## config.mk

```make
export PLATFORM = asap7
export DESIGN_NAME = magma_core
export DESIGN_NICKNAME = d
export VERILOG_FILES = /design/src/rtl/magma_core.sv
export SDC_FILE = /design/constraint.sdc
export NUM_CORES = 1
export LEC_CHECK = 0
export ABC_AREA = 0
export BUFFER_PORTS_ARGS = -buffer_cell BUFx2_ASAP7_75t_R
export CAP_MARGIN = 10
export CELL_PAD_IN_SITES_DETAIL_PLACEMENT = 1
export CELL_PAD_IN_SITES_GLOBAL_PLACEMENT = 1
export CORE_MARGIN = 1
export CORE_UTILIZATION = 43
export CORNER = WC
export DETAILED_ROUTE_END_ITERATION = 8
export GPL_ROUTABILITY_DRIVEN = 0
export HOLD_SLACK_MARGIN = 3.0
export PLACE_DENSITY = 0.75
export SYNTH_ARGS = -nofsm -noshare
export SYNTH_HDL_FRONTEND = slang
export SYNTH_SLANG_ARGS = --single-unit
```

## constraint.sdc

```tcl
# times in ps, capacitances in fF
create_clock -name clk -period 1100 [get_ports clk]
set_input_delay 110 -clock clk [delete_from_list [all_inputs] [get_ports clk]]
set_output_delay 110 -clock clk [all_outputs]
set_load 2 [all_outputs]
```

## src/rtl/magma_core.sv

```systemverilog
// Iterative GOST R 34.12-2015 "Magma" cipher: one Feistel round per clock,
// start/busy/done handshake, encrypt or decrypt chosen per operation.
module magma_core (
   input  logic         clk,
   input  logic         reset,
   input  logic         start,
   input  logic         decrypt,
   input  logic [63:0]  block_in,
   input  logic [255:0] key,
   output logic         busy,
   output logic         done,
   output logic [63:0]  block_out
);

   // Handshake: start is level-sampled on any edge where busy==0; done pulses
   // for one cycle with busy already low, and block_out holds until the next done.
   typedef enum logic {IDLE = 1'b0, RUN = 1'b1} state_t;

   localparam logic [63:0] PI_TAB [8] = '{
      64'hC462A5B9E8D703F1, 64'h68239A5C1E47BD0F,
      64'hB3582FADE174C960, 64'hC821D4F670A53E9B,
      64'h7F5A816D093EB42C, 64'h5DF692CAB78143E0,
      64'h8E25691CF4B0DA37, 64'h17ED05834FA69CB2
   };

   state_t         state;
   logic [5:0]     rnd;
   logic [31:0]    a1;
   logic [31:0]    a0;
   logic [255:0]   key_r;
   logic           dec_r;

   logic [5:0]     rnd_m1;
   logic [5:0]     rnd_rev;
   logic [2:0]     kidx;
   logic [255:0]   key_sh;
   logic [31:0]    rk;
   logic [31:0]    sum;
   logic [31:0]    sub;
   logic [31:0]    g_out;

   function automatic logic [31:0] s_sub(input logic [31:0] x);
      logic [31:0] y;
      logic [63:0] row;
      y = '0;
      for (int j = 0; j < 8; j++) begin
         row = PI_TAB[j] << (4 * int'(x[4*j +: 4]));
         y[4*j +: 4] = row[63:60];
      end
      return y;
   endfunction

   // kidx is the zero-based key word index: 0 selects K1 = key[255:224].
   always_comb begin
      rnd_m1  = rnd - 6'd1;
      rnd_rev = 6'd32 - rnd;
      kidx    = rnd_m1[2:0];
      if (!dec_r) begin
         if (rnd > 6'd24) kidx = rnd_rev[2:0];
      end else begin
         if (rnd > 6'd8) kidx = 3'd7 - rnd_m1[2:0];
      end
      key_sh = key_r >> (32 * (7 - int'(kidx)));
      rk     = key_sh[31:0];
      sum    = a0 + rk;
      sub    = s_sub(sum);
      g_out  = {sub[20:0], sub[31:21]};
   end

   always_ff @(posedge clk or negedge reset) begin
      if (!reset) begin
         state     <= IDLE;
         rnd       <= 6'd0;
         a1        <= 32'd0;
         a0        <= 32'd0;
         key_r     <= 256'd0;
         dec_r     <= 1'b0;
         busy      <= 1'b0;
         done      <= 1'b0;
         block_out <= 64'd0;
      end else begin
         done <= 1'b0;
         case (state)
            IDLE: begin
               if (start) begin
                  a1    <= block_in[63:32];
                  a0    <= block_in[31:0];
                  key_r <= key;
                  dec_r <= decrypt;
                  rnd   <= 6'd1;
                  busy  <= 1'b1;
                  state <= RUN;
               end
            end
            RUN: begin
               if (rnd == 6'd32) begin
                  // Final round omits the half swap.
                  block_out <= {a1 ^ g_out, a0};
                  done      <= 1'b1;
                  busy      <= 1'b0;
                  rnd       <= 6'd0;
                  state     <= IDLE;
               end else begin
                  a1  <= a0;
                  a0  <= a1 ^ g_out;
                  rnd <= rnd + 6'd1;
               end
            end
            default: state <= IDLE;
         endcase
      end
   end

endmodule

```

# == After elaboration in Yosys (flattened, before gate mapping) ==
# Index checks and enable logic that the tools add are counted.
# classes
n_shift,9
reduce_logical,4
bitwise_logic,2
n_mul,0
muxes,20
n_eq_ne,4
n_addsub,6
n_div,0
order_cmp,2
# ops
op,n
$shl A64 B6 Y64 const A,4
$shr A256 B32 Y32,1
$shl A63 B6 Y64 const A,3
$mux W32,4
$pmux W32 S2,2
$shl A61 B6 Y64 const A,1
$add A32 B32 Y32,1
$xor A32 B32 Y32,1
$mux W6,2
$pmux W6 S2,1
$mux W3,3
$reduce_and A2 Y1,4
$add A6 B1 Y6 const B,1
$eq A6 B6 Y1 const B,1
$gt A6 B4 Y1 const B,1
$gt A6 B5 Y1 const B,1
$mux W1,6
$ne A2 B2 Y1 const B,2
$pmux W1 S2,2
$sub A3 B3 Y4 const A,1
$sub A1 B3 Y3 const A,1
$sub A3 B1 Y3 const B,1
$sub A3 B3 Y3 const A,1
$ne A2 B1 Y1 const B,1
$not A1 Y1,1
# word_totals
ramBits,0
input_bits,324
word_cells,56
latchBits,0
regBits,394
n_memories,0
mem_bits_ro,0

# == Logic depth before layout (Yosys ltp) ==
# Gate-level depths: netlist (run 1).
# depth
ltp_word,11
mapped_depth,25
mapped_depth_nobuf,20

# == Worst setup path after synthesis (run 1) ==
# OpenSTA, ideal clock, no wires.
# synth_path
path_type,register to register
startpoint,register rnd[4]
endpoint,register a0[8]
setup_slack_ps,-55.1
t_arrival_ps,1119.4
period_less_slack_ps,1155.1
stages_incl_launch_ff,23
path_cell_list,DFFASRHQNx1 > AO21x2 > AND3x1 > BUFx3 > OR4x1 > OA21x2 > AO32x1 > BUFx2 > FAx1 > INVx1 > AND2x2 > AO221x1 > AO31x2 > OR5x1 > AO31x2 > AO21x1 > AND2x2 > OA222x2 > XOR2x2 > XOR2x2 > AO22x1 > XNOR2x1 > AO221x1
# synth_via
elab_chain_cells,10
word_cells_on_any_way,15
# synth_lines
element,line,source
from (decl),27,logic [5:0] rnd;
from (signal assigned),106,rnd <= rnd + 6'd1;
$gt A6 B5 Y1 or $gt A6 B4 Y1 (tied branches),"59, 61",
"$mux W3, on equally long branches","59, 61",
$mux W3,58,if (!dec_r) begin
$sub A3 B3 Y4,63,key_sh = key_r >> (32 * (7 - int'(kidx)));
$shr A256 B32 Y32,63,
$add A32 B32 Y32,65,sum = a0 + rk;
$shl A61 B6 Y64,47,row = PI_TAB[j] << (4 * int'(x[4*j +: 4]));
$xor A32 B32 Y32,105,a0 <= a1 ^ g_out;
$mux W32,96,if (rnd == 6'd32) begin
$pmux W32 S2,83,case (state)
to (signal assigned),87,a0 <= block_in[31:0];
to (signal assigned),105,
to (decl),29,logic [31:0] a0;
# Parallel ways exist; a longest one is shown, timed or not. The select of a mux whose other input is x is not followed.
# A chain may end at the register's enable or synchronous reset.

# == Worst setup path in the final report (run 1) ==
# layout_path
startpoint,register rnd[1]
endpoint,register a0[10]
# layout_via
elab_chain_cells,11
word_cells_on_any_way,18
# layout_lines
element,line,source
$sub A3 B1 Y3,55,rnd_m1 = rnd - 6'd1;
$sub A3 B3 Y3,61,if (rnd > 6'd8) kidx = 3'd7 - rnd_m1[2:0];
$mux W3,61,
$mux W3,58,
$sub A3 B3 Y4,63,
$shr A256 B32 Y32,63,
$add A32 B32 Y32,65,
$shl A61 B6 Y64,47,
$xor A32 B32 Y32,105,
$mux W32,96,
$pmux W32 S2,83,
# Parallel ways exist; a longest one is shown, timed or not. The select of a mux whose other input is x is not followed.

==> results of run 1 <==
[worst paths after layout]
check                                 to      from  slack, ps
max in group asynchronous      key_r[57]     reset        759
min in group clk              key_r[146]  key[146]         15
hold / removal             block_out[42]     reset         15
setup reg to reg                  a0[10]    rnd[1]         -7
setup / recovery                  a0[10]    rnd[1]         -7
hold reg to reg                   a1[17]    a1[17]         87
[registers in the layout, indices dropped and copies added, names as in the netlist]
| name | flops |
|---|---|
| state | 1 |
| key_r | 256 |
| rnd | 6 |
| a1 | 32 |
| block_out | 64 |
| dec_r | 1 |
| done | 1 |
| busy | 1 |
| a0 | 32 |
[through the flow]
step | hold WS (ps) | setup WS, ps | instances | setup TNS, ps | instance area, um^2
after floorplan | 81.8 | -41.0 | 2981 | -456 | 382
after global placement | 86.1 | 2.70 | 3579 | 0 | 415
after detailed placement | 87.6 | -16.4 | 3579 | -73.0 | 415
after CTS | 3.67 | 1.01 | 3867 | 0 | 444
after global routing | 8.51 | -30.9 | 3893 | -344 | 447
final | 15.1 | -6.74 | 3893 | -13.3 | 447
[logic make-up after synthesis]
| logic type | count (synthesis) | synth area share (%) |
|---|---|---|
| adders and majority gates | 19 | 0.704 |
| xor gates and xnor gates | 100 | 4.43 |
| DFF | 394 | 41.0 |
| other | 1 | 0.0120 |
| and+or+nand+nor | 878 | 22.0 |
| AOI/OAI and AO/OA | 852 | 26.1 |
| buffers and inverters | 344 | 5.76 |
[cells in the mapped netlist]
library cell,n
BUFx4f,3
INVx1,150
OR3x1,57
XNOR2x2,60
AO211x2,22
XOR2x2,34
AO22x1,3
AND4x1,65
OAI22x1,4
AOI211x1,34
NOR2x1,259
OA21x2,139
OAI21x1,23
AND2x2,111
BUFx6f,1
OA31x2,15
AO32x1,25
XNOR2x1,6
NAND3x2,1
BUFx2,182
NAND3x1,4
AOI21x1,56
OR5x1,16
FAx1,1
NOR3x1,8
AO221x1,11
AND5x1,1
AND3x1,60
TIEHIx1,1
OA222x2,3
INVx2,1
AO222x2,3
OR2x2,49
DFFASRHQNx1,394
OA211x2,63
AO21x2,1
AO31x2,22
OR4x1,68
AOI22x1,3
AO21x1,417
BUFx3,7
OA22x2,8
NAND2x1,179
MAJx2,18
[metal layers]
layer | GRT usage (%) | wire [um]
M2 | 32.3 | 4040
M5 | 2.51 | 346
M3 | 29.4 | 5820
M7 | 0 | 0
M6 | 0 | 0
M4 | 3.24 | 1340
[timing repair]
item,4_1_cts,5_1_grt
gates cloned,0,1
hold buffers,235,2
pin swaps,7,11
gates resized for setup,11,34
endpoints found under the hold margin,276,2
setup buffers,7,23
setup endpoints to repair,15,27
[layout make-up]
class	instances	area share (%)
Tap cell	268	1.75
Multi-Input combinational cell	1849	43.6
Clock inverter	15	0.457
Tie cell	394	3.86
Timing Repair Buffer	791	13.6
Inverter	151	1.51
Sequential cell	394	33.4
Clock buffer	31	1.89
[tightest hold or removal path: cells and delay by family]
kind,cells,cell delay (ps)
buffers and inverters,3,83
==> metrics.md, run 1 <==
| Metric | Value |
|---|---|
| Status | `finished, violations left` |
| Failing checks | `negative setup slack` |
| Largest net degree at the start of global routing | `104` |
| Boundary pin count | `390` |
| Worst Path Arrival | `1212 ps` |
| Max Slew Vio Count | `0` |
| Fill cells | `5930` |
| Nets@finish | `3931` |
| Area used by multi-input combinational logic | `195 um^2` |
| Clk slew on worst S/H paths | `25 ps` |
| Via count of the first global-routing pass | `27900` |
| ANT nets after route | `0` |
| Mapped Cells | `2588` |
| Core Area | `839 um^2` |
| Clock sink total | `394` |
| CP cell instances | `BUFx6f -> BUFx3 -> BUFx4f -> AND2x2 -> AO21x1 -> AO31x2 -> AOI211x1 -> OR4x1 -> OR2x2 -> OR5x1 -> AND2x2 -> OA21x2 -> OR5x1 -> NAND3x1 -> XOR2x2 -> OA211x2 -> AO21x1 -> XNOR2x1 -> AO221x1` |
| Worst Skew | `18.5 ps` |
| Setup crit start kind | `flop` |
| WP depth | `19` |
| Ys Warns | `1` |
| Crit-path max cell delay | `126 ps` |
| DIE AREA | `968 um^2` |
| Crit path required time | `1205 ps` |
| RSZ-0062 raised after global routing | `true` |
| Commonest non-fill, non-tap cell in the layout | `BUFx2` |
| Vias | `30200` |
| DRC viols | `0` |
| Worst Reg2Reg Path Length in Cells | `19` |
| Starting Density | `43.4%` |
| CP max FO | `22` |
| Critical Path Sink Type | `flop` |
| Critical path buffer and inverter count | `3` |
| Row cnt | `107` |
| Register area | `149 um^2` |
| Final Cycle Share | `101%` |
| Total Routing Usage GR | `13.9%` |
| Final hold violation count | `0` |
| Least-Margin Pin Slew | `274 ps` |
| Final Critical Period | `1107 ps` |
| Clock root buffer | `BUFx8` |
| Layout cell share with drive strength beyond 1 | `38.6%` |
| Port bufs | `389` |
| Slew margin rel. | `14.3%` |
| First-pass GRT wire length | `16.8 mm` |
| Most frequent cells in the layout | `BUFx2, AO21x1, DFFASRHQNx1, TIEHIx1, NOR2x1` |
| Worst skew pair latency | `146 ps` |
| Die width | `31.1 um` |
| Mean Syn Cell Area | `0.141 um^2` |
| Final setup vio count | `4` |
| Die height | `31.1 um` |
| N_diodes | `0` |
| Fin util | `53.2%` |
| CTS Buf Count | `25` |
| Final HPWL DP | `8.48 mm` |
| Post-Syn Area | `364 um^2` |
| CP top delay family | `simple AND/OR/NAND/NOR gates` |
| Seq/Total Area, Yosys | `41.0%` |
| Post-synth top area cell | `DFFASRHQNx1` |
| Min-Delay Path Class | `in -> async` |
| Synth Register Bits | `394` |
| Yosys top cell area share | `41.0%` |
| Drt pass-1 iters | `5` |
| Drt initial violations | `965` |
| H-Tree Depth | `1` |
| DR WL/cell | `2.97 um` |
| Post-route setup slack | `-6.74 ps` |
| Max Cap Viol | `0` |
| CTS max path bufs | `3` |
| Vias per cell | `7.75` |
| CP max-delay cell | `DFFASRHQNx1` |
| Max frequency | `904 MHz` |
| Worst Setup Path Type | `reg -> reg` |
| Synth cell types | `44` |
| Synth-to-Final Area Change | `22.6%` |
| Synth area leaders | `DFFASRHQNx1, AO21x1, NOR2x1, NAND2x1, OA21x2` |
| Overflow after GRT | `0` |
| Total Wirelength | `11.5 mm` |
| CTS tree | `done` |
Power of run 1 is not shown: default switching activity piles up to over one toggle a cycle in this logic, so the estimate is an artifact.
==> run 2: changes to the inputs <==
Settings changed: ABC_AREA 0 to 1, PLACE_DENSITY 0.75 to 0.76.
==> run 2 against run 1 <==
  * The flow now finishes without violations
  * Cell count up 22%
  * Sequential share of layout area down 4.5 points
  * Register-to-register slack better by 22 ps
  * Area after synthesis up 18%
  * Critical path type unchanged
==> metrics.md, run 2 <==
| Metric | Value |
|---|---|
| Status | `finished clean` |
| Post-Syn Area | `431 um^2` |
| Layout cell share with drive strength beyond 1 | `23.8%` |
| DIE AREA | `1130 um^2` |
| Synth Register Bits | `394` |
| Drt pass-1 iters | `4` |
| Total Wirelength | `12.7 mm` |
| Drt initial violations | `709` |
| Row cnt | `116` |
| Overflow after GRT | `0` |
| Clock sink total | `394` |
| CP max-delay cell | `DFFASRHQNx1` |
| Die height | `33.7 um` |
| Port bufs | `389` |
| Via count of the first global-routing pass | `31100` |
| Max Slew Vio Count | `0` |
| Setup crit start kind | `flop` |
| Boundary pin count | `390` |
| Crit path required time | `1205 ps` |
| Worst Setup Path Type | `reg -> reg` |
| RSZ-0062 raised after global routing | `true` |
| Mean Syn Cell Area | `0.126 um^2` |
| Core Area | `989 um^2` |
| CTS tree | `done` |
| Most frequent cells in the layout | `BUFx2, NOR2x1, OAI21x1` |
| CTS max path bufs | `3` |
| Final HPWL DP | `9.82 mm` |
| Min-Delay Path Class | `in -> reg` |
| Ys Warns | `1` |
| Crit-path max cell delay | `127 ps` |
| Final hold violation count | `0` |
| Most common flop cell mapped by yosys | `DFFASRHQNx1` |
| H-Tree Depth | `1` |
| Commonest non-fill, non-tap cell in the layout | `BUFx2` |
| ANT nets after route | `0` |
| Synth-to-Final Area Change | `19.6%` |
| Synth area leaders | `DFFASRHQNx1, OAI21x1, NOR2x1, AO21x1, AOI21x1` |
| N_diodes | `0` |
| Final setup vio count | `0` |
| Asr flop ratio synth | `100%` |
| Fill cells | `7259` |
| Max Cap Viol | `0` |
| Vias per cell | `7.29` |
| Final Critical Period | `1085 ps` |
| Largest net degree at the start of global routing | `97` |
| Final Cycle Share | `98.6%` |
| DR WL/cell | `2.69 um` |
| Post-synth top area cell | `DFFASRHQNx1` |
| Die width | `33.7 um` |
| Count leader, synth | `NOR2x1` |
| Starting Density | `43.5%` |
| Setup TNS | `0 ps` |
| Worst Path Arrival | `1190 ps` |
| Clock root buffer | `BUFx8` |
| Slew margin rel. | `12.5%` |
| Vias | `34600` |
| Nets@finish | `4758` |
| Mapped Cells | `3421` |
| Synth cell types | `40` |
| Max frequency | `922 MHz` |
| Total Routing Usage GR | `13.0%` |
| Least-Margin Pin Slew | `280 ps` |
| Seq/Total Area, Yosys | `34.7%` |
| First-pass GRT wire length | `18.6 mm` |
| Commonest cells in the netlist | `NOR2x1, OAI21x1, AO21x1` |
| Yosys top cell area share | `34.7%` |
| Worst skew pair latency | `154 ps` |
| CP max FO | `5` |
| Largest registers | `key_r (256), block_out (64)` |
| Critical Path Sink Type | `flop` |
| Clk slew on worst S/H paths | `24 ps` |
| Top cell by count, worst path | `OAI21x1` |
| CTS Buf Count | `26` |
| Worst Skew | `22.3 ps` |
| Number of flip-flops in the largest register | `256` |
| DRC viols | `0` |
| Largest reg by FF count | `key_r` |
-- run 2: kinds of logic (layout without fill, tap and decap cells) --
group                      Yosys count  in the layout  synth area share (%)
AOI/OAI and AO/OA                 1225           1225                  30.3
and+or+nand+nor                   1094           1095                  23.9
buffers and inverters              655           1292                  9.17
DFF                                394            394                  34.7
xor gates and xnor gates            50             50                  1.87
adders and majority gates            2              2                0.0778
other                                1            394                0.0102
-- run 2: critical path, delay by kind of cell (launching register included) --
kind	cells	cell delay, ps
compound gates	6	182
xor+xnor	2	131
buf+inv	6	194
flops	1	127
simple gates	12	390
-- run 2: metal layers --
layer  track usage, %  wire (um)
M3               25.0       5980
M4               3.02       1330
M7                  0          0
M2               33.2       5050
M6                  0          0
M5               2.48        381
-- run 2: final timing paths --
path                               start  slack [ps]       endpoint  cells past startpoint
max                               rnd[0]          15          a0[5]                     26
min                              key[34]          10      key_r[34]                      3
max reg2reg                       rnd[0]          15          a0[5]                     26
min reg2reg                block_out[39]          83  block_out[39]                      1
max in group asynchronous          reset         727         a1[20]                      5
min in group asynchronous          reset          22      key_r[92]                      3
-- run 2: timing repair --
| action | in CTS | in global routing |
|---|---|---|
| cloned | 0 | 4 |
| hold endpoints to repair | 267 | 27 |
| setup buffers | 4 | 90 |
| endpoints found under the setup margin | 18 | 46 |
| pin swaps | 2 | 100 |
| resized for setup | 1 | 79 |
| hold buffers | 194 | 14 |
-- run 2: through the flow --
stage	hold slack, ps	utilization, %	cells	setup slack [ps]	area [um^2]
3_5_place_dp	83.6	48.2	4390	3.26	476
6_report	9.84	52.1	4743	15.3	515
5_1_grt	3.13	52.1	4743	-17.9	515
2_1_floorplan	79.1	-	3814	92.7	448
3_3_place_gp	83.2	48.2	4390	21.5	476
4_1_cts	3.04	50.8	4635	2.06	502
-- run 2: final cells by class --
cell class	instances	area, um^2	share of cell area [%]
sequential	394	149	29.0
inverter	446	20.0	3.87
timing repair buffer	799	65.0	12.6
multi-input combinational	2372	244	47.3
tie	394	17.2	3.34
clock inverter	11	2.06	0.399
clock buffer	36	9.33	1.81
tap	291	8.49	1.65
Power of run 2 is left out for the same reason.
==> run 3: changes to the inputs <==
Settings changed: CTS_BUF_LIST set to BUFx8_ASAP7_75t_R.
Clock period 1100 ps to 945 ps, I/O delays scaled along.
==> run 3 against run 2 <==
  * The run now ends with negative setup slack unresolved
  * Sequential share of layout area shrank 1.6 points
  * Global-route usage grew 0.57 points
  * Final area grew 5.9%
  * Non-clock buffer count grew 316
  * Die area is the same
  * Via count grew 5.2%
  * Setup slack lost 85 ps
  * Flip-flop and latch count is the same
==> metrics.md, run 3 (synthesis gave the netlist of run 2 again) <==
| Metric | Value |
|---|---|
| Top cell by count, worst path | `OAI21x1` |
| Setup crit start kind | `flop` |
| Starting Density | `43.5%` |
| Crit path required time | `1043 ps` |
| Critical Path Sink Type | `flop` |
| Commonest non-fill, non-tap cell in the layout | `BUFx2` |
| N_diodes | `0` |
| Drt pass-1 iters | `4` |
| DR WL/cell | `2.58 um` |
| Failing checks | `negative setup slack` |
| Slew margin rel. | `13.0%` |
| Row cnt | `116` |
| Final hold violation count | `0` |
| Synth-to-Final Area Change | `26.7%` |
| Vias per cell | `7.12` |
| Total Routing Usage GR | `13.6%` |
| Nets@finish | `5100` |
| Final hold slack | `13.5 ps` |
| H-Tree Depth | `2` |
| Final Cycle Share | `107%` |
| Final HPWL DP | `10.2 mm` |
| Critical path buffer and inverter count | `7` |
| Most frequent cells in the layout | `BUFx2, NOR2x1, OAI21x1` |
| Largest registers | `key_r (256), block_out (64)` |
| Core Area | `989 um^2` |
| WL M3 | `6.29 mm` |
| Max Cap Viol | `0` |
| CP max FO | `6` |
| Drt initial violations | `722` |
| CP top delay family | `compound AO/OA/AOI/OAI gates` |
| Final setup vio count | `64` |
| Least-Margin Pin Slew | `279 ps` |
| Boundary pin count | `390` |
| Status | `finished, violations left` |
| Crit-path max cell delay | `94 ps` |
| CP max-delay cell | `DFFASRHQNx1` |
| DIE AREA | `1130 um^2` |
| Reg2reg setup slack | `-69 ps` |
| DRC viols | `0` |
| M3 Use GR | `26.6%` |
| ANT nets after route | `0` |
| GR Layer Usage M2 | `34.2%` |
| Clock sink total | `394` |
| Largest net degree at the start of global routing | `94` |
| Overflow after GRT | `0` |
| First-pass GRT wire length | `19.3 mm` |
| Placed instance area | `503 um^2` |
| Via count of the first global-routing pass | `33100` |
| Clock root buffer | `BUFx8` |
| Final Critical Period | `1014 ps` |
| Clk slew on worst S/H paths | `23 ps` |
| Post-route setup slack | `-69.3 ps` |
| M2 Routed Length | `5.09 mm` |
| RSZ-0062 raised after global routing | `true` |
| Final instance area | `546 um^2` |
| Number of flip-flops in the largest register | `256` |
| Max frequency | `986 MHz` |
| GR Util M4 | `3.10%` |
| CTS tree | `done` |
| Port bufs | `389` |
| CTS Buf Count | `52` |
| Layout cell share with drive strength beyond 1 | `29.9%` |
| M4 WL | `1.44 mm` |
| CTS max path bufs | `3` |
| Worst Skew | `13.4 ps` |
| Min-Delay Path Class | `in -> reg` |
| Die height | `33.7 um` |
| Worst Path Arrival | `1113 ps` |
| GR peak layer | `M2` |
| Largest reg by FF count | `key_r` |
| Max Slew Vio Count | `0` |
| Die width | `33.7 um` |
| Vias | `36400` |
| Total Wirelength | `13.2 mm` |
| Worst skew pair latency | `136 ps` |
| Worst Setup Path Type | `reg -> reg` |
==> run 3: cell types whose count changed in the layout (fill, tap and decap cells not counted), moves of 8 or more <==
cell / before / now
INVx2: 16 / 24
NAND2x2: 77 / 87
BUFx3: 29 / 104
BUFx8: 7 / 69
BUFx6f: 32 / 64
INVx1: 424 / 432
NAND2x1: 216 / 206
BUFx16f: 23 / 0
BUFx2: 707 / 907
==> run 3: layout make-up <==
cell class / count / area, um^2
clock buffers: 68 / 11.9
clock inverters: 27 / 1.74
fillers: 7557 / 443
inverters: 446 / 20.2
multi-input cells: 2372 / 245
flip-flops and latches: 394 / 149
well taps: 291 / 8.49
tie cells: 394 / 17.2
repair buffers: 1115 / 91.8
==> run 3: final timing paths <==
check / end / startpoint / depth (start not counted)
max: a0[5] / rnd[1] / 28
min: key_r[179] / key[179] / 3
max reg2reg: a0[5] / rnd[1] / 28
min reg2reg: block_out[54] / block_out[54] / 1
max in group asynchronous: block_out[52] / reset / 4
min in group asynchronous: key_r[92] / reset / 3
==> run 3: tightest hold or removal path: stages <==
cell and delay [ps]:
BUFx2 23, AND3x1 25, AO21x1 28
==> run 3: metrics by stage <==
step | std cells | setup TNS, ps | setup slack (ps) | util, %
after floorplan | 3814 | -1361 | -51.2 | -
after detailed placement | 4710 | -2315 | -67.2 | 50.8
after global routing | 5107 | -5216 | -107 | 55.2
final | 5107 | -2972 | -69.3 | 55.2
after CTS | 5028 | -2011 | -52.4 | 54.4
after global placement | 4710 | -1781 | -58.2 | 50.8
==> run 3: per-layer routing <==
layer,vias up,share of wire (%)
M5,2,2.6
M4,267,11
M1,13500,-
M2,20400,39
M6,0,0
M7,-,0
M3,2279,48
==> run 3: timing repair <==
| action | CTS | global route |
|---|---|---|
| resized for setup | 115 | 53 |
| cloned | 1 | 4 |
| hold endpoints to repair | 244 | 38 |
| setup buffers | 44 | 42 |
| setup endpoints to repair | 57 | 62 |
| hold buffers | 178 | 33 |
| pin swaps | 99 | 84 |
Power of run 3 is left out for the same reason.
